--- config.mk ---
export PLATFORM = asap7
export DESIGN_NAME = evaluate_pst
export DESIGN_NICKNAME = d
export VERILOG_FILES = /design/src/rtl/evaluate_pst.sv
export SDC_FILE = /design/constraint.sdc
export NUM_CORES = 1
export LEC_CHECK = 0
export BUFFER_PORTS_ARGS = -buffer_cell BUFx2_ASAP7_75t_R
export CORE_MARGIN = 1.2
export CORE_UTILIZATION = 35
export CORNER = WC
export DETAILED_ROUTE_END_ITERATION = 10
export GPL_ROUTABILITY_DRIVEN = 0
export MAX_ROUTING_LAYER = M5
export PLACE_DENSITY = 0.56
export SLEW_MARGIN = 5
export SYNTH_ARGS = -nofsm -noshare
export SYNTH_HDL_FRONTEND = slang
export SYNTH_SLANG_ARGS = --single-unit
--- constraint.sdc ---
# times in ps, capacitances in fF
create_clock -name clk -period 1475 [get_ports clk]
set_input_delay 221.25 -clock clk [delete_from_list [all_inputs] [get_ports clk]]
set_output_delay 221.25 -clock clk [all_outputs]
set_load 1 [all_outputs]
--- src/rtl/evaluate_pst.sv ---
// rtl/evaluate_pst.sv - multi-cycle material plus piece-square board evaluator.
`ifndef PIECE_BITS
`define PIECE_BITS 4
`endif

module evaluate_pst #(
  parameter int PIECE_WIDTH       = `PIECE_BITS,
  parameter int BOARD_WIDTH       = PIECE_WIDTH * 64,
  parameter int EVAL_WIDTH        = 22,
  parameter int SQUARES_PER_CYCLE = 8,
  parameter int PAWN_ADVANCE      = 10,
  parameter int CENTRE_BONUS      = 20,
  parameter bit SIDE_RELATIVE     = 1'b0
) (
  input  logic                         clk,
  input  logic                         reset_n,
  input  logic                         board_valid,
  input  logic [BOARD_WIDTH-1:0]       board_in,
  input  logic                         white_to_move_in,
  output logic                         ready,
  output logic signed [EVAL_WIDTH-1:0] eval,
  output logic                         eval_valid
);

  // Wide enough that 64 kings of one colour cannot overflow, whatever EVAL_WIDTH is.
  localparam int ACC_WIDTH = (EVAL_WIDTH + 4 > 24) ? EVAL_WIDTH + 4 : 24;
  localparam int KW        = PIECE_WIDTH - 1;
  localparam int SHIFT     = SQUARES_PER_CYCLE * PIECE_WIDTH;

  localparam logic [KW-1:0] T_PAWN = KW'(1);
  localparam logic [KW-1:0] T_KNIT = KW'(2);
  localparam logic [KW-1:0] T_BISH = KW'(3);
  localparam logic [KW-1:0] T_ROOK = KW'(4);
  localparam logic [KW-1:0] T_QUEN = KW'(5);
  localparam logic [KW-1:0] T_KING = KW'(6);

  localparam logic [5:0] STEP     = 6'(SQUARES_PER_CYCLE);
  localparam logic [5:0] LAST_IDX = 6'(64 - SQUARES_PER_CYCLE);

  localparam logic signed [ACC_WIDTH-1:0] EVAL_MAX =
    {{(ACC_WIDTH-EVAL_WIDTH+1){1'b0}}, {(EVAL_WIDTH-1){1'b1}}};
  localparam logic signed [ACC_WIDTH-1:0] EVAL_MIN =
    {{(ACC_WIDTH-EVAL_WIDTH+1){1'b1}}, {(EVAL_WIDTH-1){1'b0}}};

  typedef enum logic [1:0] {IDLE, SCAN, DONE} state_t;

  state_t                        state, state_next;
  logic [BOARD_WIDTH-1:0]        board_q;
  logic                          white_to_move_q;
  logic [5:0]                    idx;
  logic signed [ACC_WIDTH-1:0]   acc;
  logic signed [ACC_WIDTH-1:0]   slice_sum;
  logic signed [ACC_WIDTH-1:0]   oriented;
  logic signed [ACC_WIDTH-1:0]   saturated;

  function automatic logic signed [ACC_WIDTH-1:0] term(
    input logic [PIECE_WIDTH-1:0] piece,
    input logic [5:0]             sq
  );
    logic [KW-1:0] kind;
    logic          black;
    int            row, col, adv, v;
    kind  = piece[KW-1:0];
    black = piece[PIECE_WIDTH-1];
    row   = int'(sq[5:3]);
    col   = int'(sq[2:0]);
    adv   = black ? 6 - row : row - 1;
    if (adv < 0) adv = 0;
    case (kind)
      T_PAWN:  v = 100 + adv * PAWN_ADVANCE;
      T_KNIT:  v = 310;
      T_BISH:  v = 320;
      T_ROOK:  v = 500;
      T_QUEN:  v = 900;
      T_KING:  v = 10000;
      default: v = 0;
    endcase
    if ((kind == T_KNIT || kind == T_BISH) && (row == 3 || row == 4) && (col == 3 || col == 4))
      v = v + CENTRE_BONUS;
    if (black) v = -v;
    return ACC_WIDTH'(v);
  endfunction

  // The latched board is shifted down each scan cycle, so the current slice is always the low squares.
  always_comb begin
    slice_sum = '0;
    for (int k = 0; k < SQUARES_PER_CYCLE; k++)
      slice_sum = slice_sum + term(board_q[k*PIECE_WIDTH +: PIECE_WIDTH], idx + 6'(k));
  end

  always_comb begin
    oriented = (SIDE_RELATIVE && !white_to_move_q) ? -acc : acc;
    if (oriented > EVAL_MAX)
      saturated = EVAL_MAX;
    else if (oriented < EVAL_MIN)
      saturated = EVAL_MIN;
    else
      saturated = oriented;
  end

  always_ff @(posedge clk or negedge reset_n) begin
    if (!reset_n) state <= IDLE;
    else          state <= state_next;
  end

  always_comb begin
    state_next = state;
    case (state)
      IDLE:    if (board_valid) state_next = SCAN;
      SCAN:    if (idx == LAST_IDX) state_next = DONE;
      DONE:    state_next = IDLE;
      default: state_next = IDLE;
    endcase
  end

  always_comb begin
    ready = (state == IDLE);
  end

  always_ff @(posedge clk or negedge reset_n) begin
    if (!reset_n) begin
      board_q         <= '0;
      white_to_move_q <= 1'b0;
      idx             <= '0;
      acc             <= '0;
      eval            <= '0;
      eval_valid      <= 1'b0;
    end else begin
      eval_valid <= 1'b0;
      case (state)
        IDLE: if (board_valid) begin
          board_q         <= board_in;
          white_to_move_q <= white_to_move_in;
          idx             <= '0;
          acc             <= '0;
        end
        SCAN: begin
          acc     <= acc + slice_sum;
          idx     <= idx + STEP;
          board_q <= board_q >> SHIFT;
        end
        DONE: begin
          eval       <= saturated[EVAL_WIDTH-1:0];
          eval_valid <= 1'b1;
        end
        default: ;
      endcase
    end
  end

endmodule

# Word-level counts from Yosys, hierarchy flattened

Index checks and enable logic that the tools add are counted.

Flip-flop bits (word level): 313
Output and inout port bits: 24
Input bits: 260

Eq/ne operators: 85
Reduce and logical (&&, ||, !) cells: 44
Add/subtract/negate cells: 56
Muxes and demuxes: 52
Multiply operators: 8
$lt $le $gt $ge: 10

Operator list:

| cell                                                                              | number |
|---|---|
| 26-bit one-hot mux with 6 select lines                                            | 8 |
| 32-bit two-way mux                                                                | 16 |
| 256-bit one-hot mux with 2 select lines                                           | 1 |
| 26-bit two-way mux                                                                | 17 |
| 32-bit by 1-bit less-than comparator with 1-bit output, second input constant     | 8 |
| 32-bit by 4-bit multiplier with 25-bit output, second input constant              | 8 |
| 256-bit two-way mux                                                               | 1 |
| 26-bit adder                                                                      | 8 |
| 26-bit by 6-bit adder with 26-bit output, second input constant                   | 8 |
| 8-bit by 26-bit adder with 26-bit output, first input constant                    | 8 |
| 26-bit negator                                                                    | 8 |
| 3-bit equality test, second input constant                                        | 56 |
| 26-bit one-hot mux with 2 select lines                                            | 1 |
| 3-bit by 2-bit equality test with 1-bit output, second input constant             | 16 |
| 22-bit two-way mux                                                                | 2 |
| 3-bit by 1-bit subtractor with 4-bit output, second input constant                | 8 |
| 3-bit by 3-bit subtractor with 4-bit output, first input constant                 | 8 |
| 26-bit by 22-bit greater-than comparator with 1-bit output, second input constant | 1 |
| 26-bit by 22-bit less-than comparator with 1-bit output, second input constant    | 1 |
| 6-bit by 3-bit adder with 6-bit output, second input constant                     | 4 |
| 3-bit by 1-bit equality test with 1-bit output, second input constant             | 8 |
| 1-bit logical OR                                                                  | 24 |
| 1-bit logical AND                                                                 | 16 |
| 6-bit by 2-bit adder with 6-bit output, second input constant                     | 2 |
| 14 further kinds                                                                  | 17 |

# Depth between registers and ports, before layout

Gate-level depths: netlist (run 1).

Word-level depth: 21
Gate-level depth with buffers: 34

# Worst setup path after synthesis (run 1)

OpenSTA, ideal clock, no wires.

Path kind: reg-to-reg
Start point: register idx[3]
End point: register acc[23]
Slack: -135.6 ps
Path buffers: 2
Period minus slack after synthesis: 1610.6 ps
Stages on the path, launching flop included: 33
Arrival time: 1570.0 ps
Setup time: 40.6 ps
Cell sequence: DFFASRHQNx1 > BUFx12f > AND2x4 > AND2x2 > OR2x2 > OR4x1 > OA211x2 > AOI21x1 > XNOR2x2 > FAx1 > INVx1 > FAx1 > FAx1 > INVx1 > FAx1 > OR2x2 > BUFx6f > FAx1 > INVx1 > FAx1 > INVx1 > MAJx2 > OA21x2 > FAx1 > INVx1 > MAJx2 > OA21x2 > OR5x1 > AO31x2 > AO21x1 > AO32x1 > XNOR2x2 > OAI22x1

Word-level cells in the longest chain between the ends: 21
Elaborated cells between the ends (all ways): 152

Ends and longest elaborated chain:

| element                                                                                                           | line | RTL |
|---|---|---|
| start, declared                                                                                                   | 50   | `logic [5:0] idx;` |
| start signal, assigned                                                                                            | 139  | `idx <= idx + STEP;` |
| 6-bit by 1-bit adder with 6-bit output                                                                            | 88   | `slice_sum = slice_sum + term(board_q[k*PIECE_WIDTH +: PIECE_WIDTH], idx + 6'(k));` |
| 3-bit by 1-bit subtractor with 4-bit output / 3-bit by 3-bit subtractor with 4-bit output (equally long branches) | 67   | `adv = black ? 6 - row : row - 1;` |
| 32-bit two-way mux                                                                                                | 67   |  |
| 32-bit by 1-bit less-than comparator with 1-bit output                                                            | 68   | `if (adv < 0) adv = 0;` |
| 32-bit two-way mux                                                                                                | 68   |  |
| 32-bit by 4-bit multiplier with 25-bit output                                                                     | 70   | `T_PAWN: v = 100 + adv * PAWN_ADVANCE;` |
| 8-bit by 26-bit adder with 26-bit output                                                                          | 70   |  |
| 26-bit one-hot mux with 6 select lines                                                                            | 69   | `case (kind)` |
| 26-bit by 6-bit adder with 26-bit output                                                                          | 79   | `v = v + CENTRE_BONUS;` |
| 26-bit two-way mux                                                                                                | 78   | `if ((kind == T_KNIT \|\| kind == T_BISH) && (row == 3 \|\| row == 4) && (col == 3 \|\| col == 4))` |
| 26-bit negator                                                                                                    | 80   | `if (black) v = -v;` |
| 26-bit two-way mux                                                                                                | 80   |  |
| 26-bit adder (6 in a row)                                                                                         | 88   |  |
| 26-bit adder (*)                                                                                                  | 88   |  |
| 26-bit adder (*)                                                                                                  | 138  | `acc <= acc + slice_sum;` |
| 26-bit one-hot mux with 2 select lines (*)                                                                        | 130  | `case (state)` |
| end signal, assigned                                                                                              | 138  |  |
| end, declared                                                                                                     | 51   | `logic signed [ACC_WIDTH-1:0] acc;` |

Every way passes the cells marked *; elsewhere a longest branch is shown, timed or not.
A chain may end at the register's enable or synchronous reset.

# Worst setup path in the final report (run 1)

Same ends and word-level chain as after synthesis.

==> impl_metrics.py, run 1 <==
metrics = {
    "final_layout": {
        "area_growth_pct": 16.7,
        "drive_gt1_share_pct": 37.8,
        "diodes": 0,
        "final_nets": 3380,
        "fill_cells": 4717,
        "fin_cells": 3314,
        "final_area_sq_um": 388,
    },
    "global_routing": {
        "grt_first_pass_wirelength_mm": 13.3,
        "grt_pass1_vias": 22800,
        "grt_max_degree": 142,
        "grtUsagem2_pct": 21.4,
        "grt_most_used_layer": "M2",
        "gr-usage-all-layers_pct": 12.3,
        "use_m3_pct": 20.2,
        "overflow": 0,
        "grtUsagem4_pct": 2.52,
    },
    "floorplanning": {
        "start_util_pct": 35.4,
        "coreArea_sq_um": 939,
        "rows": 113,
        "dieArea_sq_um": 1100,
        "die_y_um": 33.2,
        "fp.dieW_um": 33.2,
        "ios": 284,
    },
    "status": {
        "outcome": "finished, violations left",
        "failed_checks": "setup timing",
    },
    "synthesis": {
        "yosys_warnings": 1,
        "synth.distinct_cells": 52,
        "synth.most_common_cell": "DFFASRHQNx1",
        "synth_top_flop_cell": "DFFASRHQNx1",
        "synthCells": 2390,
        "synth_area_leaders": "DFFASRHQNx1, OA211x2, AOI21x1",
        "postSynthAreaPerCell_sq_um": 0.139,
        "synth.top_cell.area_share_pct": 35.2,
        "synth_common_cells": "DFFASRHQNx1, NAND2x1, OA211x2",
        "ys_seq_area_share_pct": 35.2,
        "syn_area_sq_um": 333,
        "async_flop_share_pct": 100,
        "synth_seq_cells": 309,
        "synth_area_leader_cell": "DFFASRHQNx1",
    },
    "flow_run": {
        "max_cap_viol_count": 0,
    },
    "detailed_routing": {
        "drcViolationCount": 0,
        "first_pass_iters": 4,
        "vias": 24600,
        "wire_per_inst_um": 2.69,
        "viasPerCell": 7.41,
        "wl_mm": 8.90,
        "first_iter_violations": 729,
        "ant_nets": 0,
    },
    "timing": {
        "fin_crit_ps": 1596,
        "relSlewSlack_pct": 6.62,
        "tightestPinTransition_ps": 299,
        "finalSetupViolations": 6,
        "finalHoldViolations": 0,
        "clock.fmax_mhz": 627,
        "finalMaxSlewViolations": 0,
        "grt_setup_unrepaired": "yes",
        "fin_crit_sh_pct": 108,
        "timing.hold.ws_ps": 80.6,
        "setup_slack_ps": -121,
        "fin_skew_ps": 13.1,
    },
    "worst_setup_path": {
        "cp-start-kind": "flop",
        "slowest_delay_ps": 112,
        "critPathSlowestCell": "FAx1",
        "rrSetupSlack_ps": -121,
        "critical_path_arrival_ps": 1689,
        "cpMostUsedCell": "FAx1",
        "critPathKind": "reg -> reg",
        "crit_buf_inv": 9,
        "r2r_end": "acc[23]",
        "critPathTopFamily": "adder cells",
        "reg2reg_from": "idx[3]",
        "cp.depth": 33,
        "cp-end-kind": "flop",
        "reg2reg_depth": 33,
        "critPathMaxFanout": 11,
        "worstPathRequired_ps": 1568,
    },
    "placed_design": {
        "dp_hpwl_mm": 7.02,
        "place_area_sq_um": 377,
        "portBuffers": 282,
        "place_inst": 3261,
    },
    "worst_hold_path": {
        "hold_depth": 1,
        "min_path_type": "reg -> reg",
        "min_to": "eval[11]",
        "hold_start": "eval[11]",
    },
    "clocking": {
        "clockRootBuffer": "BUFx8",
        "cts_buffers": 21,
        "clock_latency_ps": 134,
        "hold_buffers": 0,
        "htree_levels": 1,
        "clk_pin_slew_worst_paths_ps": 26,
        "clock-sinks": 309,
        "cts_tree": "done",
        "cts_buffer_depth": 3,
    },
}
-- layout by cell type (no fill, tap or decap), types with 67 or more instances in the layout --
master       Yosys  routed
DFFASRHQNx1    309     309
AOI21x1        237     237
OA21x2          67      67
AO21x1         143     142
NAND2x1        276     275
BUFx2          224     463
OA211x2        250     250
INVx1          212     212
TIEHIx1          1     309
OAI21x1         69      69
FAx1           104     104
-- metrics by stage --
stage,util [%],setup TNS (ps),worst slack (ps)
final,41.4,-428,-121
after global routing,41.4,-763,-174
after CTS,41.2,-354,-122
after detailed placement,40.1,-443,-132
after global placement,40.1,-459,-133
after floorplan,-,-389,-127
-- timing repair --
| item | CTS | global route |
|---|---|---|
| setup buffers | 8 | 5 |
| pin swaps | 17 | 16 |
| setup endpoints to repair | 6 | 10 |
| resized for setup | 5 | 3 |
-- how the worst max path moves through the flow --
stage / slack [ps] / startpoint / to
6_report: -121 / idx[3] / acc[23]
5_1_grt: -174 / idx[5] / acc[23]
4_1_cts: -122 / idx[4] / acc[23]
3_5_place_dp: -132 / idx[4] / acc[23]
3_3_place_gp: -133 / idx[4] / acc[23]
2_1_floorplan: -127 / idx[3] / acc[23]
-- flip-flops by register name, summed over array words and instances (netlist names) --
| signal | cells |
|---|---|
| eval_valid | 1 |
| state | 2 |
| idx | 3 |
| board_q | 256 |
| eval | 22 |
| acc | 25 |
-- layer usage --
layer / wire (um) / vias up
M1: - / 8918
M2: 3230 / 14200
M3: 4620 / 1257
M4: 787 / 202
M5: 264 / 0
M6: 0 / 0
M7: 0 / -
-- area by class of cell --
class	instances	area, sq um	share of cell area, %
clock buffer	28	7.38	1.90
clock inverter	10	2.03	0.522
inverter	216	9.51	2.45
multi-input combinational	1631	189	48.6
sequential	309	117	30.2
tap	283	8.25	2.12
tie	309	13.5	3.48
timing repair buffer	528	41.7	10.7
-- kinds of logic (layout without fill, tap and decap cells) --
family	Yosys count	after routing	synth area share (%)
AO/OA/AOI/OAI	870	870	29.7
other	1	309	0.0131
AND/OR/NAND/NOR	508	508	13.6
adder cells (fa/ha/maj)	124	124	7.17
XOR/XNOR	129	129	6.23
flip-flops	309	309	35.2
buffers and inverters	449	782	8.12
Power of run 1 is not shown: default switching activity piles up to over one toggle a cycle in this logic, so the estimate is an artifact.
==> inputs of run 2 (changes only) <==
--- a/config.mk
+++ b/config.mk
@@ -12,7 +12,6 @@
 export DETAILED_ROUTE_END_ITERATION = 10
 export GPL_ROUTABILITY_DRIVEN = 0
 export MAX_ROUTING_LAYER = M5
-export PLACE_DENSITY = 0.56
 export SLEW_MARGIN = 5
 export SYNTH_ARGS = -nofsm -noshare
 export SYNTH_HDL_FRONTEND = slang
==> run 2 against run 1 <==
The flow still finishes with violations (setup timing). First-iteration DRC count rose by 3.6%. Worst hold slack improved by 0.23 ps. Worst setup slack gained 2.7 ps. Count of clock-buffer cells in the layout fell by 4. Maximum frequency grew 0.17%. Sequential share of layout area increased by 0.10 points. Non-clock buffer count unchanged. Design area fell by 0.35%. Critical path depth is 2 lower. Utilization fell by 0.14 points. Highest routed layer unchanged.
==> impl_metrics.py, run 2 (synthesis results as in run 1) <==
metrics = {
    "worst_setup_path": {
        "critPathSlowestCell": "DFFASRHQNx1",
        "cp-end-kind": "flop",
        "critical_path_arrival_ps": 1689,
        "cpMostUsedCell": "FAx1",
        "critPathMaxFanout": 9,
        "worstPathRequired_ps": 1571,
        "slowest_delay_ps": 107,
        "critPathKind": "reg -> reg",
        "critPathTopFamily": "adder cells",
        "cp-start-kind": "flop",
        "crit_buf_inv": 7,
    },
    "clocking": {
        "htree_levels": 1,
        "clock-sinks": 309,
        "cts_buffer_depth": 3,
        "clk_pin_slew_worst_paths_ps": 25,
        "clock_latency_ps": 139,
        "cts_tree": "done",
        "clockRootBuffer": "BUFx8",
        "cts_buffers": 20,
    },
    "timing": {
        "fin_crit_ps": 1593,
        "finalMaxSlewViolations": 0,
        "setup_slack_ps": -118,
        "relSlewSlack_pct": 6.87,
        "fin_skew_ps": 16.3,
        "finalSetupViolations": 6,
        "fin_crit_sh_pct": 108,
        "finalHoldViolations": 0,
        "tightestPinTransition_ps": 298,
        "grt_setup_unrepaired": "yes",
        "clock.fmax_mhz": 628,
        "timing.hold.ws_ps": 80.8,
    },
    "detailed_routing": {
        "dr_wl_m4_um": 894,
        "dr_wl_m3_mm": 4.44,
        "wl_mm": 8.79,
        "first_iter_violations": 755,
        "viasPerCell": 7.43,
        "first_pass_iters": 5,
        "ant_nets": 0,
        "drcViolationCount": 0,
        "vias": 24600,
        "wl_m2_mm": 3.19,
        "wire_per_inst_um": 2.65,
    },
    "global_routing": {
        "grt_first_pass_wirelength_mm": 13.1,
        "grt_max_degree": 118,
        "grt_pass1_vias": 22300,
        "gr-usage-all-layers_pct": 12.2,
        "overflow": 0,
    },
    "final_layout": {
        "fill_cells": 4659,
        "area_growth_pct": 16.3,
        "largest_reg_flops": 256,
        "final_nets": 3379,
        "reg.largest.list": "board_q: 256 flops, acc: 25 flops, eval: 22 flops",
        "regMostFlops": "board_q",
        "layout.area.seq_sq_um": 117,
        "final_common_cell": "BUFx2",
        "final_util_pct": 41.2,
        "layout_common_cells": "BUFx2, DFFASRHQNx1, TIEHIx1",
        "multi_input_area_sq_um": 189,
        "drive_gt1_share_pct": 37.8,
        "diodes": 0,
    },
    "floorplanning": {
        "coreArea_sq_um": 939,
        "start_util_pct": 35.4,
        "rows": 113,
        "dieArea_sq_um": 1100,
        "fp.dieW_um": 33.2,
        "die_y_um": 33.2,
        "ios": 284,
    },
    "placed_design": {
        "dp_hpwl_mm": 6.94,
        "portBuffers": 282,
    },
    "flow_run": {
        "max_cap_viol_count": 0,
    },
    "status": {
        "failed_checks": "setup timing",
        "outcome": "finished, violations left",
    },
    "worst_hold_path": {
        "min_path_type": "reg -> reg",
    },
}
## run 2: changes by cell type in the layout (fill, tap and decap cells not counted), sizes merged
cell and change:
BUF -4, CKINVDC -1, INV +2
## run 2: cell type report
type                       instances  share of cell area, %
multi-input combinational       1631                   48.8
sequential                       309                   30.3
timing repair buffer             528                   10.7
tie                              309                   3.49
inverter                         216                   2.46
tap                              283                   2.13
clock buffer                      24                   1.67
clock inverter                    11                  0.501
## run 2: final timing paths
| check | slack [ps] | cells past startpoint | to | startpoint |
|---|---|---|---|---|
| max | -118 | 31 | acc[23] | idx[5] |
| min | 81 | 1 | eval[15] | eval[15] |
| max reg2reg | -118 | 31 | acc[23] | idx[5] |
| min reg2reg | 81 | 1 | eval[15] | eval[15] |
| max in group asynchronous | 995 | 3 | board_q[205] | reset_n |
| min in group asynchronous | 95 | 1 | board_q[43] | reset_n |
## run 2: routing by layer
layer  global-route usage [%]  share of wire (%)
M2                       21.4                 36
M3                       19.4                 51
M4                       2.91                 10
M5                       1.82                3.0
M6                          -                  0
M7                          -                  0
## run 2: timing repair
| action | in CTS | in global routing |
|---|---|---|
| hold buffers | 0 | 0 |
| cloned | 0 | 0 |
| resized for setup | 2 | 12 |
| pin swaps | 13 | 20 |
| setup endpoints to repair | 6 | 9 |
| setup buffers | 9 | 13 |
## run 2: stage by stage
stage	cells	TNS (ps)	worst slack [ps]	cell area, sq um
after floorplan	2698	-389	-127	346
after global placement	3255	-346	-115	377
final	3311	-430	-118	387
after detailed placement	3255	-382	-124	377
after CTS	3299	-379	-109	386
after global routing	3311	-790	-164	387
Power of run 2 is left out for the same reason.
==> inputs of run 3 (changes only) <==
--- a/config.mk
+++ b/config.mk
@@ -9,6 +9,7 @@
 export CORE_MARGIN = 1.2
 export CORE_UTILIZATION = 35
 export CORNER = WC
+export CTS_BUF_LIST = BUFx4_ASAP7_75t_R
 export DETAILED_ROUTE_END_ITERATION = 10
 export GPL_ROUTABILITY_DRIVEN = 0
 export MAX_ROUTING_LAYER = M5
==> constraint.sdc (replaced) <==
# times in ps, capacitances in fF
create_clock -name clk -period 1975 [get_ports clk]
set_input_delay 296.25 -clock clk [delete_from_list [all_inputs] [get_ports clk]]
set_output_delay 296.25 -clock clk [all_outputs]
set_load 1 [all_outputs]
==> run 3 against run 2 <==
The run now ends clean. Critical endpoint unchanged. Critical path depth fell by 2. Sequential share of layout area is 1.3 points higher. Worst hold slack better by 0.17 ps.
==> impl_metrics.py, run 3 (synthesis results as in run 1) <==
metrics = {
    "timing": {
        "fin_skew_ps": 15.0,
        "tns_ps": 0,
        "grt_setup_unrepaired": "no",
        "fin_crit_ps": 1774,
        "finalHoldViolations": 0,
        "clock.fmax_mhz": 564,
        "relSlewSlack_pct": 6.42,
        "fin_crit_sh_pct": 89.8,
        "finalMaxSlewViolations": 0,
        "tightestPinTransition_ps": 299,
        "finalSetupViolations": 0,
    },
    "worst_setup_path": {
        "worstPathRequired_ps": 2095,
        "critPathMaxFanout": 22,
        "critical_path_arrival_ps": 1894,
        "cpMostUsedCell": "FAx1",
        "critPathTopFamily": "adder cells",
        "cp-start-kind": "flop",
        "critPathSlowestCell": "DFFASRHQNx1",
        "cp-end-kind": "flop",
        "critPathKind": "reg -> reg",
        "slowest_delay_ps": 153,
        "crit_buf_inv": 5,
    },
    "detailed_routing": {
        "drcViolationCount": 0,
        "ant_nets": 0,
        "first_pass_iters": 4,
        "vias": 24200,
        "wl_mm": 8.66,
        "viasPerCell": 7.64,
        "wire_per_inst_um": 2.73,
        "first_iter_violations": 873,
    },
    "floorplanning": {
        "fp.dieW_um": 33.2,
        "rows": 113,
        "dieArea_sq_um": 1100,
        "die_y_um": 33.2,
        "start_util_pct": 35.4,
        "ios": 284,
        "coreArea_sq_um": 939,
    },
    "clocking": {
        "clock-sinks": 309,
        "clockRootBuffer": "BUFx4",
        "clock_latency_ps": 163,
        "cts_buffer_depth": 3,
        "clk_pin_slew_worst_paths_ps": 26,
        "ctsResizeCount": 0,
        "cts_setup_buffers": 0,
        "cts_buffers": 57,
        "htree_levels": 2,
        "cts_tree": "done",
        "hold_buffers": 0,
    },
    "global_routing": {
        "gr-usage-all-layers_pct": 12.0,
        "grt_first_pass_wirelength_mm": 12.9,
        "overflow": 0,
        "grt_pass1_vias": 22000,
        "grt_max_degree": 129,
    },
    "placed_design": {
        "portBuffers": 282,
        "dp_hpwl_mm": 6.64,
    },
    "final_layout": {
        "reg.largest.list": "board_q: 256 flops, acc: 25 flops, eval: 22 flops",
        "diodes": 0,
        "largest_reg_flops": 256,
        "drive_gt1_share_pct": 34.6,
        "fill_cells": 4616,
        "layout_common_cells": "DFFASRHQNx1, TIEHIx1, BUFx2",
        "regMostFlops": "board_q",
        "area_growth_pct": 11.5,
        "final_nets": 3207,
    },
    "status": {
        "outcome": "complete, no violations",
    },
    "worst_hold_path": {
        "min_path_type": "reg -> reg",
    },
    "flow_run": {
        "max_cap_viol_count": 0,
    },
}
-- run 3: cell count changes in the layout (fill, tap and decap cells not counted), moves of 9 or more --
cell / previous run / this run
BUFx4: 0 / 86
BUFx16f: 17 / 2
INVx2: 5 / 14
BUFx2: 457 / 300
BUFx3: 37 / 2
BUFx6f: 20 / 0
-- run 3: cell type report --
type / count / area [sq um] / share of cell area, %
multi-input combinational: 1631 / 189 / 50.8
sequential: 309 / 117 / 31.5
timing repair buffer: 319 / 24.5 / 6.60
tie: 309 / 13.5 / 3.64
inverter: 216 / 9.51 / 2.56
clock buffer: 86 / 8.78 / 2.36
tap: 283 / 8.25 / 2.22
clock inverter: 13 / 0.875 / 0.236
-- run 3: worst paths after layout --
| check | start | endpoint | slack [ps] | cells past startpoint |
|---|---|---|---|---|
| setup / recovery | idx[3] | acc[23] | 201 | 29 |
| setup reg to reg | idx[3] | acc[23] | 201 | 29 |
| hold / removal | board_q[69] | board_q[69] | 81 | 1 |
| max in group asynchronous | reset_n | board_q[239] | 1402 | 3 |
| hold reg to reg | board_q[69] | board_q[69] | 81 | 1 |
| min in group asynchronous | reset_n | board_q[40] | 141 | 1 |
-- run 3: worst reg2reg max path: cells and delay by family (launching register included) --
| family | cells | stage delay, ps |
|---|---|---|
| AND/OR/NAND/NOR | 5 | 291 |
| adder cells (fa/ha/maj) | 7 | 508 |
| flip-flops | 1 | 153 |
| XOR/XNOR | 1 | 44 |
| AO/OA/AOI/OAI | 11 | 486 |
| buffers and inverters | 5 | 254 |
-- run 3: stage by stage --
step / setup slack, ps / hold slack [ps] / instance area [sq um] / cells / utilization [%]
2_1_floorplan: 364 / 79.1 / 346 / 2698 / -
3_3_place_gp: 225 / 81.9 / 361 / 3065 / 38.4
3_5_place_dp: 227 / 82.5 / 361 / 3065 / 38.4
4_1_cts: 220 / 82.3 / 371 / 3164 / 39.5
5_1_grt: 135 / 84.1 / 371 / 3166 / 39.5
6_report: 201 / 81.0 / 371 / 3166 / 39.5
-- run 3: metal layers --
metal / track usage (%) / wire, um / vias to the layer above
M7: - / 0 / -
M6: - / 0 / 0
M5: 2.20 / 297 / 0
M4: 3.52 / 969 / 224
M3: 19.0 / 4350 / 1474
M2: 20.4 / 3040 / 13900
M1: - / - / 8599
Power of run 3 is left out for the same reason.
